--- config.mk ---
export PLATFORM = asap7
export DESIGN_NAME = ibex_pext_simd_mac_flat
export DESIGN_NICKNAME = d
export VERILOG_FILES = /design/src/rtl/ibex_pext_simd_mac_if.sv /design/src/rtl/ibex_pext_simd_mac.sv /design/src/flat_wrapper.sv
export SDC_FILE = /design/constraint.sdc
export NUM_CORES = 1
export LEC_CHECK = 0
export BUFFER_PORTS_ARGS = -buffer_cell BUFx2_ASAP7_75t_R
export CAP_MARGIN = 20
export CORE_AREA = 1 1 24.3 24.5
export CORNER = TC
export CTS_CLUSTER_DIAMETER = 15
export CTS_CLUSTER_SIZE = 16
export DETAILED_ROUTE_END_ITERATION = 6
export DIE_AREA = 0 0 25.3 25.5
export SYNTH_ARGS = -nofsm -noshare
export SYNTH_HDL_FRONTEND = slang
export SYNTH_SLANG_ARGS = --single-unit
--- constraint.sdc ---
# times in ps, capacitances in fF
create_clock -name clk_i -period 1930 [get_ports clk_i]
set_input_delay 289.5 -clock clk_i [delete_from_list [all_inputs] [get_ports clk_i]]
set_output_delay 289.5 -clock clk_i [all_outputs]
set_load 10 [all_outputs]
--- src/rtl/ibex_pext_simd_mac_if.sv ---
// Start/operand/result bundle between the ID stage (master) and the P-ext SIMD MAC (slave).
interface ibex_pext_simd_mac_if;
   logic        en_i;
   logic [1:0]  op_i;
   logic [1:0]  signed_i;
   logic        kill_i;
   logic [31:0] operand_a_i;
   logic [31:0] operand_b_i;
   logic [31:0] operand_rd_i;
   logic        ready_o;
   logic        valid_o;
   logic [31:0] result_o;
   logic        set_ov_o;

   modport master (
      output en_i, op_i, signed_i, kill_i, operand_a_i, operand_b_i, operand_rd_i,
      input  ready_o, valid_o, result_o, set_ov_o
   );

   modport slave (
      input  en_i, op_i, signed_i, kill_i, operand_a_i, operand_b_i, operand_rd_i,
      output ready_o, valid_o, result_o, set_ov_o
   );
endinterface

--- src/rtl/ibex_pext_simd_mac.sv ---
// Multicycle packed-SIMD multiply-accumulate (dot products with accumulator, per-lane multiply).
// Define PEXT_MAC_SAT_EN to clamp dot-op results to 32 bits and drive set_ov_o.
module ibex_pext_simd_mac #(
   parameter int ELEN = 8,
   parameter int NMUL = 1
) (
   input logic                 clk_i,
   input logic                 rst_ni,
   ibex_pext_simd_mac_if.slave bus
);
   localparam int NLANES = 32 / ELEN;
   localparam int NCYC   = NLANES / NMUL;
   localparam int CW     = (NCYC > 1) ? $clog2(NCYC) : 1;
   localparam int PW     = 2 * ELEN + 2;
   localparam int AW     = 36;

   typedef enum logic [1:0] {IDLE, BUSY, DONE} state_e;
   typedef enum logic [1:0] {
      OP_DOTP    = 2'b00,
      OP_DOTN    = 2'b01,
      OP_LANEMUL = 2'b10,
      OP_DOT0    = 2'b11
   } op_e;

   state_e                state_q;
   logic [CW-1:0]         cnt_q;
   logic signed [AW-1:0]  acc_q, acc_d;
   logic [31:0]           a_q, b_q;
   logic [31:0]           lm_q, lm_d;
   logic [31:0]           res_q, res_d;
   op_e                   op_q;
   logic [1:0]            sgn_q;
   logic                  ov_q, ov_d;
   logic                  ready_q, valid_q;
   logic                  start, last;

   logic [4:0]            base;
   logic [ELEN-1:0]       la, lb;
   logic signed [ELEN:0]  ea, eb;
   logic signed [PW-1:0]  prod;

   // Lanes cnt*NMUL .. cnt*NMUL+NMUL-1 are folded into the accumulator this cycle.
   always_comb begin
      acc_d = acc_q;
      lm_d  = lm_q;
      base  = '0;
      la    = '0;
      lb    = '0;
      ea    = '0;
      eb    = '0;
      prod  = '0;
      for (int unsigned l = 0; l < NMUL; l++) begin
         base = 5'((32'(cnt_q) * NMUL + l) * ELEN);
         la   = a_q[base +: ELEN];
         lb   = b_q[base +: ELEN];
         ea   = {sgn_q[1] & la[ELEN-1], la};
         eb   = {sgn_q[0] & lb[ELEN-1], lb};
         prod = PW'(ea) * PW'(eb);
         if (op_q == OP_DOTN) acc_d = acc_d - AW'(prod);
         else                 acc_d = acc_d + AW'(prod);
         lm_d[base +: ELEN] = prod[ELEN-1:0];
      end
   end

`ifdef PEXT_MAC_SAT_EN
   localparam logic signed [AW-1:0] SMAX = 36'sh07FFFFFFF;
   localparam logic signed [AW-1:0] SMIN = 36'shF80000000;
   localparam logic signed [AW-1:0] UMAX = 36'sh0FFFFFFFF;
`endif

   always_comb begin
      ov_d  = 1'b0;
      res_d = acc_d[31:0];
      if (op_q == OP_LANEMUL) begin
         res_d = lm_d;
      end
`ifdef PEXT_MAC_SAT_EN
      else if (sgn_q != 2'b00) begin
         if (acc_d > SMAX) begin
            res_d = 32'h7FFF_FFFF;
            ov_d  = 1'b1;
         end else if (acc_d < SMIN) begin
            res_d = 32'h8000_0000;
            ov_d  = 1'b1;
         end
      end else begin
         if (acc_d[AW-1]) begin
            res_d = 32'h0000_0000;
            ov_d  = 1'b1;
         end else if (acc_d > UMAX) begin
            res_d = 32'hFFFF_FFFF;
            ov_d  = 1'b1;
         end
      end
`endif
   end

   assign last  = (cnt_q == CW'(NCYC - 1));
   // A kill in DONE must win over a same-cycle start; a kill in IDLE is ignored.
   assign start = bus.en_i & ((state_q == IDLE) | ((state_q == DONE) & ~bus.kill_i));

   always_ff @(posedge clk_i or negedge rst_ni) begin
      if (!rst_ni) begin
         state_q <= IDLE;
         cnt_q   <= '0;
         acc_q   <= '0;
         a_q     <= '0;
         b_q     <= '0;
         lm_q    <= '0;
         res_q   <= '0;
         op_q    <= OP_DOTP;
         sgn_q   <= '0;
         ov_q    <= 1'b0;
         ready_q <= 1'b1;
         valid_q <= 1'b0;
      end else begin
         valid_q <= 1'b0;
         unique case (state_q)
            BUSY: begin
               if (bus.kill_i) begin
                  state_q <= IDLE;
                  ready_q <= 1'b1;
                  cnt_q   <= '0;
               end else begin
                  acc_q <= acc_d;
                  lm_q  <= lm_d;
                  cnt_q <= cnt_q + CW'(1);
                  if (last) begin
                     state_q <= DONE;
                     ready_q <= 1'b1;
                     valid_q <= 1'b1;
                     res_q   <= res_d;
                     ov_q    <= ov_d;
                     cnt_q   <= '0;
                  end
               end
            end
            default: begin
               if (start) begin
                  state_q <= BUSY;
                  ready_q <= 1'b0;
                  cnt_q   <= '0;
                  a_q     <= bus.operand_a_i;
                  b_q     <= bus.operand_b_i;
                  op_q    <= op_e'(bus.op_i);
                  sgn_q   <= bus.signed_i;
                  lm_q    <= '0;
                  acc_q   <= bus.op_i[1] ? '0 : AW'($signed(bus.operand_rd_i));
               end else begin
                  state_q <= IDLE;
               end
            end
         endcase
      end
   end

   assign bus.ready_o  = ready_q;
   assign bus.valid_o  = valid_q;
   assign bus.result_o = res_q;
   assign bus.set_ov_o = ov_q;
endmodule

--- src/flat_wrapper.sv ---
// flat-port wrapper written by rule: the top's interface ports become plain ports
module ibex_pext_simd_mac_flat 
#(
   parameter int ELEN = 8,
   parameter int NMUL = 1
)
  (clk_i, rst_ni, bus_en_i, bus_op_i, bus_signed_i, bus_kill_i, bus_operand_a_i, bus_operand_b_i, bus_operand_rd_i, bus_ready_o, bus_valid_o, bus_result_o, bus_set_ov_o);
  ibex_pext_simd_mac_if bus_i ();
  input logic clk_i;
  input logic rst_ni;
  input wire logic [$bits(bus_i.en_i)-1:0] bus_en_i;
  input wire logic [$bits(bus_i.op_i)-1:0] bus_op_i;
  input wire logic [$bits(bus_i.signed_i)-1:0] bus_signed_i;
  input wire logic [$bits(bus_i.kill_i)-1:0] bus_kill_i;
  input wire logic [$bits(bus_i.operand_a_i)-1:0] bus_operand_a_i;
  input wire logic [$bits(bus_i.operand_b_i)-1:0] bus_operand_b_i;
  input wire logic [$bits(bus_i.operand_rd_i)-1:0] bus_operand_rd_i;
  output wire logic [$bits(bus_i.ready_o)-1:0] bus_ready_o;
  output wire logic [$bits(bus_i.valid_o)-1:0] bus_valid_o;
  output wire logic [$bits(bus_i.result_o)-1:0] bus_result_o;
  output wire logic [$bits(bus_i.set_ov_o)-1:0] bus_set_ov_o;
  assign bus_i.en_i = bus_en_i;
  assign bus_i.op_i = bus_op_i;
  assign bus_i.signed_i = bus_signed_i;
  assign bus_i.kill_i = bus_kill_i;
  assign bus_i.operand_a_i = bus_operand_a_i;
  assign bus_i.operand_b_i = bus_operand_b_i;
  assign bus_i.operand_rd_i = bus_operand_rd_i;
  assign bus_ready_o = bus_i.ready_o;
  assign bus_valid_o = bus_i.valid_o;
  assign bus_result_o = bus_i.result_o;
  assign bus_set_ov_o = bus_i.set_ov_o;
  ibex_pext_simd_mac #(.ELEN(ELEN), .NMUL(NMUL)) u_core (.clk_i(clk_i), .rst_ni(rst_ni), .bus(bus_i));
endmodule
---- Word-level counts from Yosys, hierarchy flattened ----
Index checks and enable logic that the tools add are counted.
storage, ports and cells
  bits in registers ....................... 174
  logic and storage cells ................. 65
  output and inout bits ................... 35
operators by class
  reductions and logical operators ........ 6
  equal/unequal tests ..................... 7
  multiply operators ...................... 1
  multiplexer cells ....................... 25
  shift operators ......................... 4
  bitwise operators ....................... 7
  add/subtract/negate cells ............... 4
operators by type and width
  cell                      number
  $mux W36                  5
  $mux W32                  4
  $shiftx A32 B6 Y8         2
  $add A36 B18 Y36          1
  $sub A36 B18 Y36          1
  $bwmux W32                1
  $shift A8 B7 Y32 const A  1
  $shiftx A8 B7 Y32         1
  $mul A9 B9 Y18            1
  $mux W2                   7
  $mux W1                   8
  $neg A5 Y7                1
  $eq A2 B2 Y1 const B      3
  $reduce_and A2 Y1         3
  $and A1 B1 Y1             4
  $eq A2 B1 Y1 const B      2
  $ne A3 B2 Y1 const B      1
  $reduce_and A3 Y1         1
  $add A2 B1 Y2 const B     1
  $logic_not A2 Y1          1
  $ne A2 B2 Y1 const B      1
  $not A1 Y1                2
  $reduce_bool A2 Y1        1
  $or A1 B1 Y1              1

---- Logic depth before layout (Yosys ltp) ----
Gate-level depths: netlist of the first run.
  word-level depth ........................ 7
  mapped depth ............................ 43
  gate-level depth less buffers ........... 35

---- Worst setup path before layout of the first run ----
No wires, ideal clock.
  path kind ............................... reg-to-reg
  from .................................... reg u_core.cnt_q[0]
  to ...................................... reg u_core.res_q[31] (netlist: u_core.bus.result_o[31])
  path buffers ............................ 8
  setup slack ............................. 621.2 ps
  data required time ...................... 1909.6 ps
  data arrival time ....................... 1288.4 ps
  clock period less this slack ............ 1308.8 ps
  library setup time ...................... 20.4 ps
  stages on the path, launching flop included .. 39
  cell sequence ........................... DFFASRHQNx1 -> BUFx6f -> BUFx12f -> BUFx6f -> BUFx6f -> BUFx6f -> BUFx2 -> NAND2x1 -> OA211x2 -> AO21x1 -> BUFx2 -> NAND2x1 -> FAx1 -> FAx1 -> INVx1 -> FAx1 -> INVx1 -> FAx1 -> [3 not listed] -> AO32x1 -> NOR2x1 -> FAx1 -> OA21x2 -> AO211x2 -> AO21x1 -> OA31x2 -> AO211x2 -> XNOR2x2 -> BUFx2 -> OR3x1 -> AO222x2 -> OR2x2 -> AO21x1 -> OA31x2 -> XNOR2x2 -> OA211x2 -> AO21x1
between the ends
  cells in the longest elaborated chain, start to end .. 6
  elaborated cells on any way between the ends .. 15
  classes of those cells .................. 3 x add/sub; 1 x mul; 1 x eq/ne; 4 x shift; 3 x mux; 2 x bitwise; 1 x reduce/logical
ends and longest elaborated chain
  element                                                      line                                                source
  from (decl)                                                  ibex_pext_simd_mac.sv:26                            logic [CW-1:0] cnt_q;
  from (signal assigned)                                       ibex_pext_simd_mac.sv:127                           cnt_q <= cnt_q + CW'(1);
  $shiftx A32 B6 Y8 (on tied branches)                         ibex_pext_simd_mac.sv:54, ibex_pext_simd_mac.sv:55
  $and A1 B1 Y1 (on tied branches)                             ibex_pext_simd_mac.sv:56, ibex_pext_simd_mac.sv:57
  $mul A9 B9 Y18                                               ibex_pext_simd_mac.sv:58                            prod = PW'(ea) * PW'(eb);
  $add A36 B18 Y36 / $sub A36 B18 Y36 (equally long branches)  ibex_pext_simd_mac.sv:60, ibex_pext_simd_mac.sv:59
  $mux W36                                                     ibex_pext_simd_mac.sv:59                            if (op_q == OP_DOTN) acc_d = acc_d - AW'(prod);
  $mux W32                                                     ibex_pext_simd_mac.sv:74                            if (op_q == OP_LANEMUL) begin
  to (signal assigned)                                         ibex_pext_simd_mac.sv:132                           res_q <= res_d;
  to (decl)                                                    ibex_pext_simd_mac.sv:30                            logic [31:0] res_q, res_d;
Several ways; a longest one is shown, not always the timed one.
A chain may end at the register's enable or synchronous reset.

---- Final worst setup path of the first run ----
  from .................................... reg u_core.cnt_q[1]
  to ...................................... reg u_core.acc_q[28]
between the ends
  cells in the longest elaborated chain, start to end .. 7
  elaborated cells on any way between the ends .. 10
  classes of those cells .................. 2 x add/sub; 1 x mul; 2 x shift; 3 x mux; 2 x bitwise
ends and longest elaborated chain
  element                                                      line                                                source
  $shiftx A32 B6 Y8 (on tied branches)                         ibex_pext_simd_mac.sv:54, ibex_pext_simd_mac.sv:55
  $and A1 B1 Y1 (on tied branches)                             ibex_pext_simd_mac.sv:56, ibex_pext_simd_mac.sv:57
  $mul A9 B9 Y18 *                                             ibex_pext_simd_mac.sv:58
  $add A36 B18 Y36 / $sub A36 B18 Y36 (equally long branches)  ibex_pext_simd_mac.sv:60, ibex_pext_simd_mac.sv:59
  $mux W36 *                                                   ibex_pext_simd_mac.sv:59
  $mux W36 *                                                   ibex_pext_simd_mac.sv:120                           if (bus.kill_i) begin
  $mux W36 *                                                   ibex_pext_simd_mac.sv:118                           unique case (state_q)
  to (signal assigned)                                         ibex_pext_simd_mac.sv:148                           acc_q <= bus.op_i[1] ? '0 : AW'($signed(bus.operand_rd_i));
  to (decl)                                                    ibex_pext_simd_mac.sv:27                            logic signed [AW-1:0] acc_q, acc_d;
Every way passes the cells marked *; elsewhere a longest branch is shown, timed or not. The select of a mux whose other input is x is not followed.

==> metrics.md, run 1 <==
| Metric | Value |
|---|---|
| Crit. path cell count | 31 |
| Via count | 15,844 |
| RR Startpoint | u_core.cnt_q[1] |
| Starting density of the core | 39.6% |
| RSZ-0062 raised after global routing | false |
| CTS buffer count | 17 |
| Crit path required time | 2000 ps |
| Ys async rst share | 100% |
| Fill count | 2,798 |
| Peak Freq | 0.644 GHz |
| Cells on Worst Hold Path | 1 |
| Delay-heaviest family, CP | compound AO/OA/AOI/OAI gates |
| Hold Vio Cnt, Final | 0 |
| Worst setup EP type | register |
| DIE AREA | 645 um^2 |
| DRT Wirelength | 5110 um |
| DP Wirelength | 3840 um |
| Hold Crit Class | reg2reg |
| Most frequent cell after synthesis | AO21x1 |
| Hold Startpoint | u_core.lm_q[16] |
| Ys Warns | 1 |
| CP max stage cell | DFFASRHQNx1 |
| # hold bufs at CTS | 0 |
| Die height | 25.5 um |
| Tightest Pin Transition | 272 ps |
| Area leader, netlist | DFFASRHQNx1 |
| Worst setup path category | reg2reg |
| FF-to-FF path depth | 31 |
| Final period util | 80.4% |
| Post-CTS sizing | 0 |
| Core ar. | 540 um^2 |
| Top post-synthesis cells by area | DFFASRHQNx1 (29%), AO21x1 (8.8%), XNOR2x2 (7.2%) |
| Setup tns final | 0 ps |
| Hold worst-path end | u_core.lm_q[16] |
| Gr ovfl total | 0 |
| Slew headroom | 15.1% |
| CTS tree | done |
| Minimum clock period | 1552 ps |
| Via density | 7.64 |
| Clock Skew | 18.2 ps |
| First-pass GRT wire length | 7860 um |
| Register area share after synthesis | 28.7% |
| Worst-path maximum fanout | 39 |
| Register area | 61.4 um^2 |
| Drt drc | 0 |
| Setup bufs post-CTS | 0 |
| Area of the multi-input gates | 134 um^2 |
| Main synth FF type | DFFASRHQNx1 |
| Vias in the first global route | 14,236 |
| Worst skew pair latency | 89 ps |
| Number of max-cap violations | 0 |
| Mapped Area | 214 um^2 |
| GRT Util Overall | 9.54% |
| Die W | 25.3 um |
| Drt wl/cell | 2.47 um |
| Largest net degree at the start of global routing | 96 |
| CP startpoint kind | register |
| I/O pins | 139 |
| Fin. max-slew vios | 0 |
| RD Place Congestion | 0.581 |
| Antenna-violating nets left | 0 |
| Area delta synth->final | 9.85% |
| Antenna diodes | 0 |
| Share of layout cells above drive strength 1 | 33.1% |
| Reg-to-reg endpoint | u_core.acc_q[28] |
| Most common cell on crit path | FAx1 |
| Synth unique cells | 51 |
| Syn Inst Count | 1,676 |
| Clock-pin slew on the worst setup and hold paths | 16 ps |
| Status | finished, final reports clean |
| R2R setup slack | 378 ps |
| Top-area cell type share of the netlist area | 28.7% |
| Critical Path Source | u_core.cnt_q[1] |
| H-tree level count | 4 |
| CTS max path bufs | 2 |
| Clock sink count | 162 |
| DRT iter0 DRCs | 410 |
| #FFs+latches synth | 162 |
| DRT Pass-1 Iters | 4 |
| WP data arrival | 1623 ps |
| Port bufs | 137 |
| Rows | 86 |
| Nets | 2,046 |
| Clock root buffer | BUFx8 |
| Crit-path max cell delay | 147 ps |
| Mean Syn Cell Area | 0.128 um^2 |
| Post-synth top cells | AO21x1 (216), INVx1 (202), DFFASRHQNx1 (162) |
| Final setup fails | 0 |
| Buf+Inv Stages, Crit Path | 4 |
-- layer usage --
metal	part of all wire [%]	wire (um)	vias up	track usage [%]
M3	50	2550	872	19.6
M4	8.7	443	83	2.20
M6	0	0	0	0
M5	1.9	95	2	1.55
M1	-	-	5779	-
M2	40	2020	9108	23.0
M7	0	0	-	0
-- logic make-up after synthesis --
family | Yosys count | share of synthesized area, %
and+or+nand+nor | 517 | 22.0
AOI/OAI and AO/OA | 475 | 24.8
buffers and inverters | 321 | 8.70
DFF | 162 | 28.7
xor gates and xnor gates | 126 | 9.48
adders and majority gates | 73 | 6.32
other | 2 | 0.0409
-- metrics by stage --
stage,cells,worst slack [ps],utilization [%],hold WS (ps),instance area (um^2)
3_5_place_dp,2041,396,42.1,56.9,228
6_report,2073,378,43.5,56.8,235
5_1_grt,2073,320,43.5,58.1,235
4_1_cts,2073,395,43.5,56.6,235
3_3_place_gp,2041,426,42.1,55.8,228
2_1_floorplan,1837,621,-,54.6,221
-- worst register-to-register path, delay by kind of cell, from the launching register on --
family / cells / stage delay [ps]
AND/OR/NAND/NOR: 7 / 269
flip-flops: 1 / 147
buffers and inverters: 4 / 159
adder cells (fa/ha/maj): 5 / 358
AO/OA/AOI/OAI: 12 / 440
XOR/XNOR: 3 / 164
-- cell usage in the layout (no fill, tap or decap), types with 38 or more instances in the layout --
master / n
NOR2x1: 101
TIEHIx1: 162
AO21x1: 216
OA211x2: 59
OR3x1: 38
FAx1: 54
AND3x1: 58
NAND2x1: 101
AND2x2: 123
INVx1: 202
OA21x2: 43
BUFx2: 137
DFFASRHQNx1: 162
XNOR2x2: 96
-- flip-flops by register name, indices dropped and copies added (netlist names), 24 cells and up --
name and flops:
u_core.lm_q 24, u_core.acc_q 32, u_core.bus.result_o 32, u_core.a_q 32
u_core.b_q 32
-- how the worst max path moves through the flow --
stage | endpoint
final | u_core.acc_q[28]
after global routing | u_core.acc_q[27]
after CTS | u_core.acc_q[28]
after detailed placement | u_core.acc_q[28]
after global placement | u_core.acc_q[28]
after floorplan | u_core.bus.result_o[31]
-- final cells by class --
type	count	area share [%]
clock buffer	24	2.77
clock inverter	8	0.416
inverter	204	3.81
multi-input combinational	1191	57.0
sequential	162	26.1
tap	172	2.13
tie	163	3.03
timing repair buffer	149	4.76
Power of run 1 is not shown: default switching activity piles up to over one toggle a cycle in this logic, so the estimate is an artifact.
==> run 2: changes to the inputs <==
--- a/config.mk
+++ b/config.mk
@@ -5,14 +5,15 @@
 export SDC_FILE = /design/constraint.sdc
 export NUM_CORES = 1
 export LEC_CHECK = 0
+export ABC_AREA = 1
 export BUFFER_PORTS_ARGS = -buffer_cell BUFx2_ASAP7_75t_R
 export CAP_MARGIN = 20
-export CORE_AREA = 1 1 24.3 24.5
+export CORE_AREA = 1 1 24.8 25
 export CORNER = TC
 export CTS_CLUSTER_DIAMETER = 15
 export CTS_CLUSTER_SIZE = 16
 export DETAILED_ROUTE_END_ITERATION = 6
-export DIE_AREA = 0 0 25.3 25.5
+export DIE_AREA = 0 0 25.8 26
 export SYNTH_ARGS = -nofsm -noshare
 export SYNTH_HDL_FRONTEND = slang
 export SYNTH_SLANG_ARGS = --single-unit
==> constraint.sdc (replaced) <==
# times in ps, capacitances in fF
create_clock -name clk_i -period 1540 [get_ports clk_i]
set_input_delay 231 -clock clk_i [delete_from_list [all_inputs] [get_ports clk_i]]
set_output_delay 231 -clock clk_i [all_outputs]
set_load 10 [all_outputs]
==> metrics.md, run 2 <==
| Metric | Value |
|---|---|
| Die W | 25.8 um (+2.0%) |
| Die height | 26 um (+2.0%) |
| #FFs+latches synth | 170 (+4.9%) |
| CTS buffer count | 17 (unchanged) |
| Hold Crit Class | reg2reg |
| FF-to-FF path depth | 34 (+9.7%) |
| Slew headroom | 2.54% (-13 points) |
| Antenna-violating nets left | 0 (unchanged) |
| Post-CTS sizing | 0 (unchanged) |
| Final worst slack | 67.7 ps (-310 ps) |
| Final cell count without fillers | 2,273 (+9.6%) |
| Synth unique cells | 39 (-24%) |
| Area of the multi-input gates | 137 um^2 (+2.5%) |
| Syn Inst Count | 1,825 (+8.9%) |
| Final period util | 95.6% (+15 points) |
| H-tree level count | 4 (unchanged) |
| Area leader, netlist | DFFASRHQNx1 |
| Nets | 2,243 (+9.6%) |
| Clock root buffer | BUFx8 |
| Status | finished, final reports clean |
| Placed cells | 2,242 (+9.8%) |
| Worst-path maximum fanout | 20 (-49%) |
| Critical Path Source | u_core.cnt_q[1] |
| Post-Place Setup Slack | 70.3 ps (-326 ps) |
| WP data arrival | 1527 ps (-96 ps) |
| Top-area cell type share of the netlist area | 28.8% (+0.072 points) |
| CP endpoint | u_core.bus.result_o[23] |
| Clock-pin slew on the worst setup and hold paths | 15 ps (about the same) |
| RD Place Congestion | 0.579 (-0.36%) |
| Number of max-cap violations | 0 (unchanged) |
| Hold Vio Cnt, Final | 0 (unchanged) |
| Minimum clock period | 1472 ps (-80.0 ps) |
| Ys async rst share | 100% (unchanged) |
| Worst skew pair latency | 88 ps (about the same) |
| Reg-to-reg endpoint | u_core.bus.result_o[23] |
| CTS tree | done |
| Crit path required time | 1594 ps (-406 ps) |
| Commonest non-fill, non-tap cells in the layout | INVx1 (317), AO21x1 (219), NOR2x1 (175) |
| Top post-synthesis cells by area | DFFASRHQNx1 (29%), AO21x1 (8.6%), NOR2x1 (6.8%) |
| GRT Util Overall | 9.60% (+0.061 points) |
| Fin. max-slew vios | 0 (unchanged) |
| Worst setup EP type | register |
| Drt wl/cell | 2.29 um (-7.1%) |
| CP max stage cell | DFFASRHQNx1 |
| Fill count | 2,923 (+4.5%) |
| DRT Wirelength | 5210 um (+1.8%) |
| Ys Warns | 1 (unchanged) |
| Vias in the first global route | 14,834 (+4.2%) |
| CP startpoint kind | register |
| Area delta synth->final | 10.6% |
| R2R setup slack | 68 ps (-310 ps) |
| Setup bufs post-CTS | 0 (unchanged) |
| Most common cell after layout, fill and taps aside | INVx1 |
| Final setup fails | 0 (unchanged) |
| Register area share after synthesis | 28.8% (+0.072 points) |
| Clock Skew | 14.1 ps (-4.03 ps) |
| DRT iter0 DRCs | 453 (+10%) |
| Antenna diodes | 0 (unchanged) |
| Main synth FF type | DFFASRHQNx1 |
| Clock sink count | 170 (+4.9%) |
| Share of layout cells above drive strength 1 | 21.2% (-12 points) |
| # hold bufs at CTS | 0 (unchanged) |
| Post-synth top cells | INVx1 (319), AO21x1 (219), NOR2x1 (175) |
| Mapped Area | 224 um^2 (+4.7%) |
| Crit-path max cell delay | 110 ps (-37 ps) |
| Worst setup path category | reg2reg |
| DIE AREA | 671 um^2 (+4.0%) |
| Register area | 64.4 um^2 (+4.9%) |
| Most frequent cell after synthesis | INVx1 |
| I/O pins | 139 (unchanged) |
| RSZ-0062 raised after global routing | false |
| DRT Pass-1 Iters | 4 (unchanged) |
| Via count | 16,316 (+3.0%) |
| Gr ovfl total | 0 (unchanged) |
| Rows | 88 (+2.3%) |
| Tightest Pin Transition | 312 ps (+40.1 ps) |
| Via density | 7.18 (-6.1%) |
| Mean Syn Cell Area | 0.123 um^2 (-3.9%) |
| RR Startpoint | u_core.cnt_q[1] |
| DP Wirelength | 4040 um (+5.2%) |
| Setup tns final | 0 ps (unchanged) |
| Peak Freq | 0.679 GHz (+5.4%) |
| Port bufs | 137 (unchanged) |
| Core ar. | 565 um^2 (+4.5%) |
| Largest net degree at the start of global routing | 111 (+16%) |
| Starting density of the core | 39.7% (+0.080 points) |
| Drt drc | 0 (unchanged) |
| CTS max path bufs | 2 (unchanged) |
| First-pass GRT wire length | 8160 um (+3.8%) |
## run 2: cells by family after synthesis
kind of cell	Yosys count	synth area share, %
AOI/OAI and AO/OA	538	25.9
and+or+nand+nor	535	22.8
other	2	0.0391
DFF	170	28.8
xor gates and xnor gates	105	7.53
adders and majority gates	57	5.10
buffers and inverters	418	9.93
## run 2: worst min-delay path by stage
| stage | endpoint | depth (start not counted) | start |
|---|---|---|---|
| 2_1_floorplan | u_core.lm_q[7] | 1 | u_core.lm_q[7] |
| 3_3_place_gp | u_core.lm_q[7] | 1 | u_core.lm_q[7] |
| 3_5_place_dp | u_core.bus.result_o[4] | 1 | u_core.bus.result_o[4] |
| 4_1_cts | u_core.lm_q[7] | 1 | u_core.lm_q[7] |
| 5_1_grt | u_core.lm_q[7] | 1 | u_core.lm_q[7] |
| 6_report | u_core.lm_q[7] | 1 | u_core.lm_q[7] |
## run 2: area by class of cell
cell class / instances / share of cell area (%)
Inverter: 334 / 6.02
Multi-Input combinational cell: 1235 / 55.4
Sequential cell: 170 / 26.0
Clock buffer: 20 / 2.32
Clock inverter: 11 / 0.441
Tie cell: 171 / 3.02
Tap cell: 176 / 2.07
Timing Repair Buffer: 156 / 4.74
## run 2: routing by layer
| layer | wire length (um) | part of all wire [%] | global-route usage (%) | vias up |
|---|---|---|---|---|
| M7 | 0 | 0 | 0 | - |
| M6 | 0 | 0 | 0 | 0 |
| M5 | 76 | 1.5 | 1.79 | 0 |
| M4 | 432 | 8.3 | 2.06 | 79 |
| M3 | 2530 | 49 | 18.9 | 817 |
| M2 | 2160 | 42 | 24.1 | 9326 |
| M1 | - | - | - | 6094 |
## run 2: through the flow
step | hold WS [ps] | instance area (um^2) | utilization, %
floorplan | 54.1 | 231 | -
global placement | 56.2 | 241 | 42.7
detailed placement | 56.9 | 241 | 42.7
CTS | 56.2 | 248 | 43.9
global route | 57.8 | 248 | 43.9
finish | 56.2 | 248 | 43.9
## run 2: worst max-delay path, delay by kind of cell (launching register included)
| family | cells | cell delay, ps |
|---|---|---|
| buf+inv | 6 | 197 |
| xor+xnor | 6 | 261 |
| fa+ha+maj | 5 | 250 |
| compound gates | 7 | 242 |
| flops | 1 | 110 |
| simple gates | 10 | 357 |
Power of run 2 is left out for the same reason.
